**config.mk**
```make
export PLATFORM = asap7
export DESIGN_NAME = mem_responder
export DESIGN_NICKNAME = d
export VERILOG_FILES = /design/src/rtl/mem_pkg.sv /design/src/rtl/mem_array.sv /design/src/rtl/mem_responder.sv
export SDC_FILE = /design/constraint.sdc
export NUM_CORES = 2
export LEC_CHECK = 0
export ABC_AREA = 1
export BUFFER_PORTS_ARGS = -buffer_cell BUFx2_ASAP7_75t_R
export CORE_MARGIN = 1
export CORE_UTILIZATION = 55
export CORNER = TC
export DETAILED_ROUTE_END_ITERATION = 8
export PLACE_DENSITY = 0.79
export SYNTH_ARGS = -nofsm -noshare
export SYNTH_HDL_FRONTEND = slang
export SYNTH_SLANG_ARGS = --single-unit
```
**constraint.sdc**
```tcl
# times in ps, capacitances in fF
create_clock -name clk -period 550 [get_ports clk]
set_clock_uncertainty 5 [all_clocks]
set_input_delay 110 -clock clk [delete_from_list [all_inputs] [get_ports clk]]
set_output_delay 110 -clock clk [all_outputs]
set_load 10 [all_outputs]
```
**src/rtl/mem_pkg.sv**
```systemverilog
// Shared types and constants for the memory responder slice.
// Latency: n/a (declarations only).
// Backpressure: n/a.
package mem_pkg;

    localparam int ADDR_W    = 8;
    localparam int DATA_W    = 8;
    localparam int DEPTH     = 1 << ADDR_W;
    localparam int BURST_LEN = 4;

    // Command encoding as it appears on the mode pins.
    typedef enum logic [1:0] {
        MODE_RD    = 2'b00,
        MODE_WR    = 2'b01,
        MODE_BURST = 2'b10,
        MODE_NOP   = 2'b11
    } mode_e;

    typedef enum logic [2:0] {
        IDLE       = 3'd0,
        GRANT      = 3'd1,
        WAIT_START = 3'd2,
        ACCESS     = 3'd3,
        RESP       = 3'd4
    } state_e;

    // Address of a given burst beat; wraps naturally at the top of the array.
    function automatic logic [ADDR_W-1:0] beat_addr(input logic [ADDR_W-1:0] base,
                                                     input logic [1:0]        beat);
        return base + ADDR_W'(beat);
    endfunction

endpackage

```
**src/rtl/mem_array.sv**
```systemverilog
// 256x8 storage with synchronous write, combinational read, synchronous clear.
// Latency: write lands on the clock edge; read data follows raddr combinationally.
// Backpressure: none; a write is accepted on every cycle we_i is high.
module mem_array
    import mem_pkg::*;
(
    input  logic              clk,
    input  logic              clr_n,
    input  logic              we_i,
    input  logic [ADDR_W-1:0] waddr_i,
    input  logic [DATA_W-1:0] wdata_i,
    input  logic [ADDR_W-1:0] raddr_i,
    output logic [DATA_W-1:0] rdata_o
);

    logic [DATA_W-1:0] mem_q [DEPTH];

    // Clear wins over write so a reset cycle always leaves the array all-zero.
    always_ff @(posedge clk) begin
        if (!clr_n) begin
            for (int i = 0; i < DEPTH; i++) begin
                mem_q[i] <= '0;
            end
        end else if (we_i) begin
            mem_q[waddr_i] <= wdata_i;
        end
    end

    assign rdata_o = mem_q[raddr_i];

endmodule

```
**src/rtl/mem_responder.sv**
```systemverilog
// Single-initiator memory responder: req/gnt handshake, start-strobed command, timed response.
// Latency: gnt one cycle after req; first rdy exactly LATENCY cycles after start.
// Backpressure: none; req/start outside their accepting states are dropped, not queued.
module mem_responder
    import mem_pkg::*;
#(
    parameter int LATENCY       = 2,
    parameter int START_TIMEOUT = 15
) (
    input  logic              clk,
    input  logic              rst_n,
    input  logic              req,
    input  logic              start,
    input  logic [ADDR_W-1:0] addr,
    input  logic [1:0]        mode,
    input  logic [DATA_W-1:0] data_in,
    output logic              gnt,
    output logic              rdy,
    output logic [DATA_W-1:0] data_out,
    output logic              data_oe
);

    // Counter reload values; LATENCY-1 because the cycle that accepts start counts as one.
    localparam logic [2:0] LAT_INIT  = 3'(LATENCY - 1);
    localparam logic [7:0] TO_LAST   = 8'(START_TIMEOUT - 1);
    localparam logic [1:0] BEAT_LAST = 2'(BURST_LEN - 1);

    state_e            state_q;
    mode_e             mode_q;
    logic [ADDR_W-1:0] addr_q;
    logic [DATA_W-1:0] wdata_q;
    logic [2:0]        lat_cnt_q;
    logic [7:0]        to_cnt_q;
    logic [1:0]        beat_q;
    logic              gnt_q;
    logic              rdy_q;
    logic              data_oe_q;
    logic [DATA_W-1:0] data_out_q;

    logic              mem_we;
    logic [ADDR_W-1:0] rd_addr_d;
    logic [DATA_W-1:0] rd_data;
    logic              access_done;

    assign access_done = (state_q == ACCESS) && (lat_cnt_q == 3'd0);

    // The write commits on the same edge that moves the FSM into RESP.
    assign mem_we = access_done && (mode_q == MODE_WR);

    // While in RESP, look one beat ahead so the next burst word is ready at the edge.
    always_comb begin
        rd_addr_d = addr_q;
        if (state_q == RESP) begin
            rd_addr_d = beat_addr(addr_q, beat_q + 2'd1);
        end
    end

    mem_array u_mem (
        .clk     (clk),
        .clr_n   (rst_n),
        .we_i    (mem_we),
        .waddr_i (addr_q),
        .wdata_i (wdata_q),
        .raddr_i (rd_addr_d),
        .rdata_o (rd_data)
    );

    // Control FSM with its counters, capture registers and registered outputs.
    always_ff @(posedge clk) begin
        if (!rst_n) begin
            state_q    <= IDLE;
            mode_q     <= MODE_RD;
            addr_q     <= '0;
            wdata_q    <= '0;
            lat_cnt_q  <= '0;
            to_cnt_q   <= '0;
            beat_q     <= '0;
            gnt_q      <= 1'b0;
            rdy_q      <= 1'b0;
            data_oe_q  <= 1'b0;
            data_out_q <= '0;
        end else begin
            case (state_q)
                IDLE: begin
                    if (req) begin
                        state_q <= GRANT;
                        gnt_q   <= 1'b1;
                    end
                end
                GRANT: begin
                    state_q  <= WAIT_START;
                    gnt_q    <= 1'b0;
                    to_cnt_q <= '0;
                end
                WAIT_START: begin
                    // A start on the last allowed cycle still wins over the timeout.
                    if (start) begin
                        addr_q    <= addr;
                        mode_q    <= mode_e'(mode);
                        wdata_q   <= data_in;
                        lat_cnt_q <= LAT_INIT;
                        state_q   <= ACCESS;
                    end else if (to_cnt_q == TO_LAST) begin
                        state_q <= IDLE;
                    end else begin
                        to_cnt_q <= to_cnt_q + 8'd1;
                    end
                end
                ACCESS: begin
                    if (lat_cnt_q == 3'd0) begin
                        state_q <= RESP;
                        rdy_q   <= 1'b1;
                        beat_q  <= '0;
                        if (mode_q == MODE_RD || mode_q == MODE_BURST) begin
                            data_oe_q  <= 1'b1;
                            data_out_q <= rd_data;
                        end else begin
                            data_oe_q  <= 1'b0;
                            data_out_q <= '0;
                        end
                    end else begin
                        lat_cnt_q <= lat_cnt_q - 3'd1;
                    end
                end
                RESP: begin
                    if (mode_q == MODE_BURST && beat_q != BEAT_LAST) begin
                        beat_q     <= beat_q + 2'd1;
                        data_out_q <= rd_data;
                    end else begin
                        state_q    <= IDLE;
                        rdy_q      <= 1'b0;
                        data_oe_q  <= 1'b0;
                        data_out_q <= '0;
                        beat_q     <= '0;
                    end
                end
                default: begin
                    state_q <= IDLE;
                end
            endcase
        end
    end

    assign gnt      = gnt_q;
    assign rdy      = rdy_q;
    assign data_oe  = data_oe_q;
    assign data_out = data_out_q;

endmodule
```
**asap7_excerpts/config.mk**
```make
# Some lines of asap7/config.mk
# A value set with ?= is a default, which the design's own settings replace.
export DONT_USE_CELLS          = *x1p*_ASAP7* *xp*_ASAP7*
export DONT_USE_CELLS          += SDF* ICG*
export PLACE_DENSITY ?= 0.60
export MIN_ROUTING_LAYER       ?= M2
export MIN_CLK_ROUTING_LAYER   ?= M4
export MAX_ROUTING_LAYER       ?= M7
```
**asap7_excerpts/tech.lef**
```lef
# Some lines of asap7/lef/asap7_tech_1x_201209.lef
LAYER M2
  TYPE ROUTING ;
  DIRECTION HORIZONTAL ;
  WIDTH 0.018 ;
  PITCH 0.045 0.036 ;
END M2
LAYER M3
  TYPE ROUTING ;
  DIRECTION VERTICAL ;
  PITCH 0.036 ;
  WIDTH 0.018 ;
END M3
LAYER M4
  TYPE ROUTING ;
  DIRECTION HORIZONTAL ;
  PITCH 0.048 ;
  WIDTH 0.024 ;
END M4
LAYER M5
  TYPE ROUTING ;
  DIRECTION VERTICAL ;
  PITCH 0.048 ;
  WIDTH 0.024 ;
END M5
LAYER M6
  TYPE ROUTING ;
  DIRECTION HORIZONTAL ;
  PITCH 0.064 ;
  WIDTH 0.032 ;
END M6
LAYER M7
  TYPE ROUTING ;
  DIRECTION VERTICAL ;
  PITCH 0.064 ;
  WIDTH 0.032 ;
  TYPE ROUTING ;
  DIRECTION VERTICAL ;
END M7
# Some lines of asap7/lef/asap7sc7p5t_28_R_1x_220121a.lef
SITE asap7sc7p5t
  CLASS CORE ;
  SIZE 0.054 BY 0.270 ;
END asap7sc7p5t
```
**asap7_excerpts/setRC.tcl**
```tcl
# Some lines of asap7/setRC.tcl
# Resistance in kohm and capacitance in fF, per um of wire. Final timing uses extracted values instead.
set_layer_rc -layer M2 -resistance 4.62311E-02 -capacitance 1.84542E-01
set_layer_rc -layer M3 -resistance 3.63251E-02 -capacitance 1.53955E-01
set_layer_rc -layer M4 -resistance 2.03083E-02 -capacitance 1.89434E-01
set_layer_rc -layer M5 -resistance 1.93005E-02 -capacitance 1.71593E-01
set_layer_rc -layer M6 -resistance 1.18619E-02 -capacitance 1.76146E-01
set_layer_rc -layer M7 -resistance 1.25311E-02 -capacitance 1.47030E-01
set_wire_rc -signal -resistance 3.23151E-02 -capacitance 1.73323E-01
set_wire_rc -clock -resistance 5.13971E-02 -capacitance 1.44549E-01
```
**asap7_excerpts/cells.lib**
```liberty
/* Parts of the Liberty data used for synthesis and timing (excerpt, values as in the source).
   Cells: for some kinds of gate, the type with the most instances after synthesis. Some cells of
   the worst setup path after synthesis are included. Some of that path's arcs have their delay
   table, in full. Further tables are examples, with their first few index points only. All files
   have the units and conditions of the first. Other cells, attributes and tables are omitted. */
/* asap7/lib/NLDM/asap7sc7p5t_AO_RVT_TT_nldm_211120.lib.gz */
library (asap7sc7p5t_AO_RVT_TT_nldm_211120) {
  delay_model : table_lookup;
  capacitive_load_unit (1,ff);
  leakage_power_unit : "1pW";
  time_unit : "1ps";
  voltage_unit : "1V";
  input_threshold_pct_fall : 50;
  input_threshold_pct_rise : 50;
  nom_temperature : 25;
  nom_voltage : 0.7;
  output_threshold_pct_fall : 50;
  output_threshold_pct_rise : 50;
  slew_lower_threshold_pct_fall : 10;
  slew_lower_threshold_pct_rise : 10;
  slew_upper_threshold_pct_fall : 90;
  slew_upper_threshold_pct_rise : 90;
  operating_conditions (PVT_0P7V_25C) {
    process : 1;
    temperature : 25;
    voltage : 0.7;
  }
  lu_table_template (delay_template_7x7_x1) {
    variable_1 : input_net_transition;
    variable_2 : total_output_net_capacitance;
  }
  cell (AO32x1_ASAP7_75t_R) {
    area : 0.11664;
    leakage_power () {
      value : 118.948;
    }
    pin (Y) {
      direction : output;
      function : "(A1 * A2 * A3) + (B1 * B2)";
    }
    pin (A1) {
      direction : input;
      capacitance : 0.502399;
      rise_capacitance : 0.498511;
      fall_capacitance : 0.502399;
    }
    pin (A2) {
      direction : input;
      capacitance : 0.416872;
      rise_capacitance : 0.416872;
      fall_capacitance : 0.413182;
    }
    pin (A3) {
      direction : input;
      capacitance : 0.465327;
      rise_capacitance : 0.465327;
      fall_capacitance : 0.461051;
    }
    pin (B1) {
      direction : input;
      capacitance : 0.443051;
      rise_capacitance : 0.443051;
      fall_capacitance : 0.443037;
    }
    pin (B2) {
      direction : input;
      capacitance : 0.401133;
      rise_capacitance : 0.401133;
      fall_capacitance : 0.395474;
    }
  }
  cell (AOI21x1_ASAP7_75t_R) {
    area : 0.11664;
    pin (Y) {
      direction : output;
      function : "(!A1 * !B) + (!A2 * !B)";
      timing () {
        related_pin : "A1";
        timing_sense : negative_unate;
        timing_type : combinational;
        cell_rise (delay_template_7x7_x1) {
          index_1 ("5, 10, 20, 40, 80, 160, 320");
          index_2 ("0.36, 0.72, 1.44, 2.88, 5.76, 11.52, 23.04");
          values ( \
            "8.22399, 9.76198, 12.7172, 18.4167, 29.631, 51.928, 96.4664", \
            "9.4793, 11.0027, 13.9756, 19.7324, 31.0021, 53.3398, 97.9314", \
            "11.3523, 13.1862, 16.4899, 22.2574, 33.635, 56.0495, 100.545", \
            "14.0244, 16.2676, 20.1967, 27.066, 38.7575, 61.2457, 105.968", \
            "17.652, 20.5983, 25.655, 34.1031, 48.176, 71.9546, 116.575", \
            "22.6712, 26.352, 33.1994, 44.1674, 61.6613, 90.2957, 138.16", \
            "30.0148, 35.0415, 43.6457, 58.3242, 81.2766, 117.094, 175.025" \
          );
        }
      }
    }
    pin (A1) {
      direction : input;
      capacitance : 1.11252;
      rise_capacitance : 1.09883;
      fall_capacitance : 1.11252;
    }
    pin (A2) {
      direction : input;
      capacitance : 0.963289;
      rise_capacitance : 0.963289;
      fall_capacitance : 0.962465;
    }
    pin (B) {
      direction : input;
      capacitance : 1.13437;
      rise_capacitance : 1.13437;
      fall_capacitance : 1.1324;
    }
  }
}
/* asap7/lib/NLDM/asap7sc7p5t_INVBUF_RVT_TT_nldm_220122.lib.gz */
library (asap7sc7p5t_INVBUF_RVT_TT_nldm_211120) {
  lu_table_template (delay_template_7x7_x1) {
    variable_1 : input_net_transition;
    variable_2 : total_output_net_capacitance;
  }
  cell (BUFx6f_ASAP7_75t_R) {
    area : 0.1458;
    pin (Y) {
      direction : output;
      function : "A";
      timing () {
        related_pin : "A";
        timing_sense : positive_unate;
        timing_type : combinational;
        cell_rise (delay_template_7x7_x1) {
          index_1 ("5, 10, 20, 40, 80, 160, 320");
          index_2 ("2.88, 5.76, 11.52, 23.04, 46.08, 92.16, 184.32");
          values ( \
            "14.6889, 17.1104, 21.3629, 29.3102, 44.8283, 75.684, 137.297", \
            "16.4199, 18.8364, 23.095, 31.0416, 46.5694, 77.4367, 139.047", \
            "19.7255, 22.1322, 26.3731, 34.3126, 49.7557, 80.5637, 142.182", \
            "24.7103, 27.1907, 31.4782, 39.4574, 54.9336, 85.8037, 147.427", \
            "31.5073, 34.1041, 38.4662, 46.4557, 61.9693, 92.7839, 154.335", \
            "40.4254, 43.3018, 47.886, 55.9021, 71.342, 102.21, 164.215", \
            "51.7087, 55.0676, 60.1395, 68.4044, 83.7605, 114.497, 176.085" \
          );
        }
      }
    }
    pin (A) {
      direction : input;
      capacitance : 1.20287;
      rise_capacitance : 1.20169;
      fall_capacitance : 1.20287;
    }
  }
  cell (INVx1_ASAP7_75t_R) {
    area : 0.04374;
    leakage_power () {
      value : 51.1588;
    }
    pin (Y) {
      direction : output;
      function : "!A";
    }
    pin (A) {
      direction : input;
      capacitance : 0.619928;
      rise_capacitance : 0.619928;
      fall_capacitance : 0.619647;
    }
  }
}
/* asap7/lib/NLDM/asap7sc7p5t_SEQ_RVT_TT_nldm_220123.lib */
library (asap7sc7p5t_SEQ_RVT_TT_nldm_220123) {
  power_lut_template (passive_power_template_7x1) {
    variable_1 : input_transition_time;
  }
  cell (DFFHQNx1_ASAP7_75t_R) {
    area : 0.2916;
    leakage_power () {
      value : 229.737;
    }
    pin (QN) {
      direction : output;
      function : "IQN";
    }
    pin (CLK) {
      direction : input;
      capacitance : 0.474736;
      rise_capacitance : 0.474467;
      fall_capacitance : 0.474736;
      internal_power () {
        when : "(!D * !QN)";
        fall_power (passive_power_template_7x1) {
          index_1 ("5, 10, 20");
          values ( \
            "0.573837, 0.570405, 0.564506" \
          );
        }
      }
    }
    pin (D) {
      direction : input;
      capacitance : 0.558822;
      rise_capacitance : 0.558822;
      fall_capacitance : 0.555706;
    }
    ff (IQN,IQNN) {
      clocked_on : "CLK";
      next_state : "!D";
    }
  }
}
```
Yosys cells after proc, flatten, opt, wreduce, memory -nomap -nowiden

Memories as Yosys holds them, arrays and structs flattened.
Index checks and enable logic that the tools add are counted.

Register bits: 45
Bits of input ports: 22
RAM bits: 2,048
Memories: 1
Output and inout bits: 11
Logic and storage cells: 86

Mux-type cells: 35
$add $sub $neg: 4
Reduce and logical (&&, ||, !) cells: 19
Eq/ne operators: 16

Memory list:

| name        | depth | bits a word | read ports | clocked after Yosys merged registers in | wr ports | RTL line        | RTL |
|---|---|---|---|---|---|---|---|
| u_mem.mem_q | 256   | 8           | 1          | 0                                       | 256      | mem_array.sv:16 | `logic [DATA_W-1:0] mem_q [DEPTH];` |

Operator list:

| cell                | count |
|---|---|
| $mux 8              | 8 |
| $pmux 8 s2          | 2 |
| $mux 3              | 7 |
| $pmux 3 s5          | 1 |
| $ne 2x2->1 const B  | 7 |
| $mux 1              | 10 |
| $reduce_and 3->1    | 3 |
| $add 8x1->8 const B | 1 |
| $add 8x2->8         | 1 |
| $eq 8x4->1 const B  | 1 |
| $reduce_bool 2->1   | 4 |
| $reduce_or 8->1     | 1 |
| $eq 3x2->1 const B  | 2 |
| $logic_not 3->1     | 2 |
| $pmux 1 s2          | 3 |
| $pmux 3 s2          | 1 |
| $reduce_and 2->1    | 3 |
| $mux 2              | 2 |
| $pmux 2 s2          | 1 |
| $reduce_and 4->1    | 1 |
| $eq 3x1->1 const B  | 1 |
| $eq 3x3->1 const B  | 1 |
| $logic_and 1x1->1   | 3 |
| $ne 3x3->1 const B  | 1 |
| other kinds (7)     | 7 |

Longest topological paths before layout

Depth in word-level cells: 8
Gate-level depth with buffers: 19
Depth with buffers taken out: 16

Modules after synthesis

Synthesis repeated with hierarchy kept, for this count alone.

Cell total of the unflattened synthesis: 11,626
Area, all modules: 1,471.064 µm²

By module, submodules not included:

| module        | area an instance (µm²) | sequential area each (µm²) | cells an instance | times used |
|---|---|---|---|---|
| mem_array     | 1,433.681              | 597.197                    | 11,322            | 1 |
| mem_responder | 37.383                 | 13.122                     | 304               | 1 |

Worst setup path after synthesis

No wires, ideal clock.

Kind: register to register
From: reg beat_q[0]
To: reg data_out_q[1] (netlist: data_out[1])
Stages on the path, launching flop included: 18
Library setup time: 21.5 ps
Slack: 97.5 ps
Data arrival time: 426.0 ps
Data required time: 523.5 ps
Period minus slack after synthesis: 452.5 ps
Buffers on the path: 3
Cell sequence: DFFHQNx1 > INVx1 > NOR2x1 > FAx1 > OAI21x1 > BUFx6f > INVx5 > BUFx2 > BUFx2 > AOI211x1 > OAI21x1 > AOI21x1 > OAI21x1 > AOI21x1 > OAI21x1 > AOI21x1 > NAND2x1 > AOI21x1

Cells in the longest elaborated chain, start to end: 7
Elaborated cells between the ends (all ways): 10
Those cells by class: add/sub (2); eq/ne (1); mux (5); reduce/logical (1); memory (1)

RTL lines:

| what                   | RTL line             | RTL |
|---|---|---|
| start, declared        | mem_responder.sv:34  | `logic [1:0] beat_q;` |
| start signal, assigned | mem_responder.sv:127 | `beat_q <= beat_q + 2'd1;` |
| $add 2x1->2            | mem_responder.sv:54  | `rd_addr_d = beat_addr(addr_q, beat_q + 2'd1);` |
| $add 8x2->8            | mem_pkg.sv:30        | `return base + ADDR_W'(beat);` |
| $mux 8                 | mem_responder.sv:53  | `if (state_q == RESP) begin` |
| $mem_v2 256x8          | -                    |  |
| $mux 8                 | mem_responder.sv:114 | `if (mode_q == MODE_RD \|\| mode_q == MODE_BURST) begin` |
| $mux 8                 | mem_responder.sv:110 | `if (lat_cnt_q == 3'd0) begin` |
| $pmux 8 s2 *           | mem_responder.sv:83  | `case (state_q)` |
| end signal, assigned   | mem_responder.sv:116 | `data_out_q <= rd_data;` |
| end signal, assigned   | mem_responder.sv:128 | `data_out_q <= rd_data;` |
| end, declared          | mem_responder.sv:38  | `logic [DATA_W-1:0] data_out_q;` |

Every way passes the cells marked *; elsewhere a longest branch is shown, timed or not. The select of a mux whose other input is x is not followed.
A chain may end at the register's enable or synchronous reset.

Worst setup path after layout

From: reg beat_q[0]
To: reg data_out_q[0] (netlist: data_out[0])

Same word-level chain as after synthesis.

Cells and area after synthesis, for the excerpt's cell types

Cells by type:

| cell type                     | count  | total area (µm²) |
|---|---|---|
| INVx1                         | 2,106  | 92.116 |
| DFFHQNx1                      | 2,093  | 610.319 |
| AO32x1                        | 2,049  | 238.995 |
| AOI21x1                       | 1,140  | 132.970 |
| BUFx6f                        | 10     | 1.458 |
| types not in the excerpt (29) | 4,162  | 418.009 |
| total                         | 11,560 | 1,493.867 |

Slew, load and delay along the worst setup path after synthesis

No wires, ideal clock.

Kind: register to register
Clock arrival at the launching flip-flop: 0.0 ps

Arc by arc:

| cell type | timing arc | edges        | slew at the input (ps) | load (fF) | cell delay (ps) | output arrival (ps) |
|---|---|---|---|---|---|---|
| DFFHQNx1  | CLK -> QN  | rise -> rise | 0.0                    | 4.47      | 65.3            | 65.3 |
| INVx1     | A -> Y     | rise -> fall | 50.2                   | 1.58      | 20.1            | 85.4 |
| NOR2x1    | B -> Y     | fall -> rise | 22.2                   | 3.15      | 23.4            | 108.8 |
| FAx1      | B -> SN    | rise -> fall | 33.3                   | 1.10      | 52.5            | 161.3 |
| OAI21x1   | A1 -> Y    | fall -> rise | 38.6                   | 1.20      | 21.8            | 183.1 |
| BUFx6f    | A -> Y     | rise -> rise | 25.3                   | 7.28      | 24.6            | 207.6 |
| INVx5     | A -> Y     | rise -> fall | 15.3                   | 4.37      | 9.3             | 217.0 |
| BUFx2     | A -> Y     | fall -> fall | 9.9                    | 9.83      | 35.3            | 252.3 |
| BUFx2     | A -> Y     | fall -> fall | 36.9                   | 10.48     | 45.6            | 297.9 |
| AOI211x1  | C -> Y     | fall -> rise | 39.4                   | 0.95      | 22.3            | 320.2 |
| OAI21x1   | A2 -> Y    | rise -> fall | 28.7                   | 0.96      | 13.3            | 333.4 |
| AOI21x1   | A2 -> Y    | fall -> rise | 18.7                   | 0.95      | 14.8            | 348.2 |
| OAI21x1   | A2 -> Y    | rise -> fall | 20.7                   | 0.96      | 12.0            | 360.2 |
| AOI21x1   | A2 -> Y    | fall -> rise | 16.9                   | 0.95      | 14.3            | 374.6 |
| OAI21x1   | A2 -> Y    | rise -> fall | 23.7                   | 1.11      | 13.0            | 387.6 |
| AOI21x1   | A1 -> Y    | fall -> rise | 22.5                   | 0.99      | 14.8            | 402.4 |
| NAND2x1   | B -> Y     | rise -> fall | 23.9                   | 0.96      | 11.8            | 414.2 |
| AOI21x1   | A2 -> Y    | fall -> rise | 13.5                   | 0.56      | 11.8            | 426.0 |

Data arrival time: 426.0 ps
Data required time: 523.5 ps
Slack: 97.5 ps

==> reports/metrics.cfg <==
[clocking]
clock-sinks = 2093
cts_root_buf = BUFx16f
clk_latency_ps = 114
clock_path_buffers = 3
path_clk_slew_ps = 21
numCtsBuffers = 108
h-tree-depth = 3
cts_tree = done

[detailed_routing]
first_pass_iters = 6
wl_m2_mm = 11.0
drc_errors = 0
vias = 110194
drtIter0Drc = 3716
finalWirelength_mm = 36.5
ant_nets = 0
m4WireLength_mm = 5.68
route.m3.wl_mm = 18.8
wl_per_cell_um = 3.13
avgViaCountPerCell = 9.47

[grt]
grt-busiest-layer = M2
gr-total-overflow = 0
grt.m2_usage = 0.331
grt_max_degree = 96
grt_util_m3 = 0.313
grt_pass1_wl_mm = 54.3
track_usage = 0.144
grt_pass1_vias = 96039
grt_use_m4 = 0.0302

[die]
floorplan.initialDensity = 0.554
core_area_sq_um = 2700
ios = 33
dieWidth_um = 54.1
die_area_sq_um = 2930
rows = 192
die_h_um = 54.1

[synthesis]
synth_most_common_cell = INVx1
synth_top_area_frac = 0.409
yosysUniqueCellTypes = 34
ys.warnings.count = 1
synth-seq-cells = 2093
synth_nets = 11583
ys.flop_type = DFFHQNx1
yosys.area.top_type = DFFHQNx1
avgSynthCellArea_sq_um = 0.129
ys_seq_area_frac = 0.409
netlist_area_sq_um = 1490
netlist_top_cells_count = INVx1, DFFHQNx1, AO32x1
synth_area_leaders = DFFHQNx1, AO32x1, AOI21x1
async_reset_ff_frac = 0
syn_inst = 11560

[cells_and_area]
stdcell_count = 11639
diodes = 0
drive_gt1_frac = 0.0754
n_fill_cell = 12048
syn2layout_area_growth_pct = 3.38
fin_nets = 10992

[power_and_ir_drop]
leakage_nw = 1400
ir_drop_v = 0.00417
power_density_nw_per_um2 = 7440

[sta]
timing.fmax_ghz = 1.82
fin_crit_ps = 548
worstMarginPinSlew_ps = 264
period_share = 0.997
setup_viol = 0
max_slew_margin = 0.174
tns_ps = 0
layout_setup_ws_ps = 1.52
rsz0062_at_grt = true
finalHoldViolations = 0
slew_viol_final = 0

[critical_path]
reg2regPathDepth = 16
cp-start-kind = flip-flop
path_class = flip-flop to flip-flop
end_kind = flip-flop
crit_chain = XOR2x2 -> FAx1 -> OAI21x1 -> BUFx6f -> BUFx6f -> BUFx6f -> AO21x1 -> AOI21x1 -> OAI21x1 -> AOI21x1 -> OAI21x1 -> AOI21x1 -> NOR2x1 -> NOR2x1 -> OAI21x1 -> AOI21x1
cp_max_fo = 35
endpoint = data_out[0]
r2r_slack_ps = 2
crit_start = beat_q[0]
critPathSlowestCell = DFFHQNx1
r2r_start = beat_q[0]
cp_num_buf_inv = 3
arrival_ps = 635
critPathRequiredTime_ps = 637
cpPeakStageDelay_ps = 65
timing.rr.end = data_out[0]
cp.depth = 16
critPathTopFamily = compound AO/OA/AOI/OAI gates

[place]
dp.cells = 11413
place_ws_ps = 4.38
port_buffers = 32
place.gp.congestion = 0.601
hpwl_mm = 23.3

[worst_hold_path]
hp-start = addr[3]
hp-class = input port to flip-flop

[outcome]
outcome = finished clean

[flow_run]
drv_cap = 0

[layout by cell type, fill, tap and decap left out, types with 19 or more instances in the layout]
cell type and n:
OA21x2 48, AND2x2 22, BUFx10 56, BUFx6f 187, NOR2x1 732, AO32x1 2049
DFFHQNx1 2092, AOI21x1 1140, BUFx3 237, AO21x1 60, AND3x1 19, BUFx24 122
NAND2x1 740, INVx3 19, BUFx2 52, AOI211x1 431, OAI21x1 831, INVx1 2095
[through the flow]
stage,hold WS (ps),area [sq um],power (mW),util
final,19.2,1540,11.5,0.572
after global placement,48.0,1480,7.46,0.547
after CTS,3.25,1540,11.4,0.572
after global routing,14.1,1540,11.7,0.572
after floorplan,46.4,1490,7.00,-
after detailed placement,49.5,1480,7.48,0.547
[layer usage]
layer	part of all wire	up-vias
M1	-	39464
M2	0.30	59784
M3	0.52	10207
M4	0.16	723
M5	0.027	14
M6	0.00038	2
M7	0.000082	-
[cell families after synthesis]
family,after synthesis,share of synthesized area
AOI/OAI and AO/OA,4570,0.372
buffers and inverters,3332,0.125
DFF,2093,0.409
and+or+nand+nor,1557,0.0933
xor gates and xnor gates,7,0.000752
adders and majority gates,1,0.000137
[registers in the layout, summed over array words and instances, names as in the netlist]
register,cells
beat_q,2
to_cnt_q,8
mode_q,2
wdata_q,8
addr_q,8
data_oe,1
data_out,8
u_mem.mem_q,2048
rdy,1
state_q,3
lat_cnt_q,3
gnt,1
[power breakdown]
part | switching, mW | leakage (nW) | internal, mW
Combinational | 2.19 | 844 | 0.645
Sequential | 0.0150 | 457 | 4.53
Clock | 1.64 | 101 | 2.46
Total | 3.85 | 1400 | 7.63
[worst min path at each step]
stage / to / slack (ps) / cells past startpoint
floorplan: to_cnt_q[3] / 46 / 1
global placement: to_cnt_q[3] / 48 / 1
detailed placement: to_cnt_q[3] / 50 / 1
CTS: addr_q[5] / 3 / 2
global route: addr_q[5] / 14 / 2
finish: addr_q[3] / 19 / 2
[area by class of cell]
type / count / area, sq um / share of cell area
inverters: 2112 / 93.5 / 0.0605
repair buffers: 519 / 62.7 / 0.0406
clock inverters: 37 / 4.81 / 0.00312
well taps: 578 / 16.9 / 0.0109
clock buffers: 165 / 59.6 / 0.0386
multi-input cells: 6135 / 697 / 0.451
flip-flops and latches: 2093 / 610 / 0.395
[timing repair]
| item | CTS | global route |
|---|---|---|
| setup endpoints to repair | 5 | 8 |
| hold buffers | 12 | 0 |
| setup buffers | 1 | 11 |
| pin swaps | 0 | 15 |
| gates resized for setup | 0 | 15 |
| endpoints found under the hold margin | 12 | 0 |
Note: power is estimated with default switching activity, not from simulation.
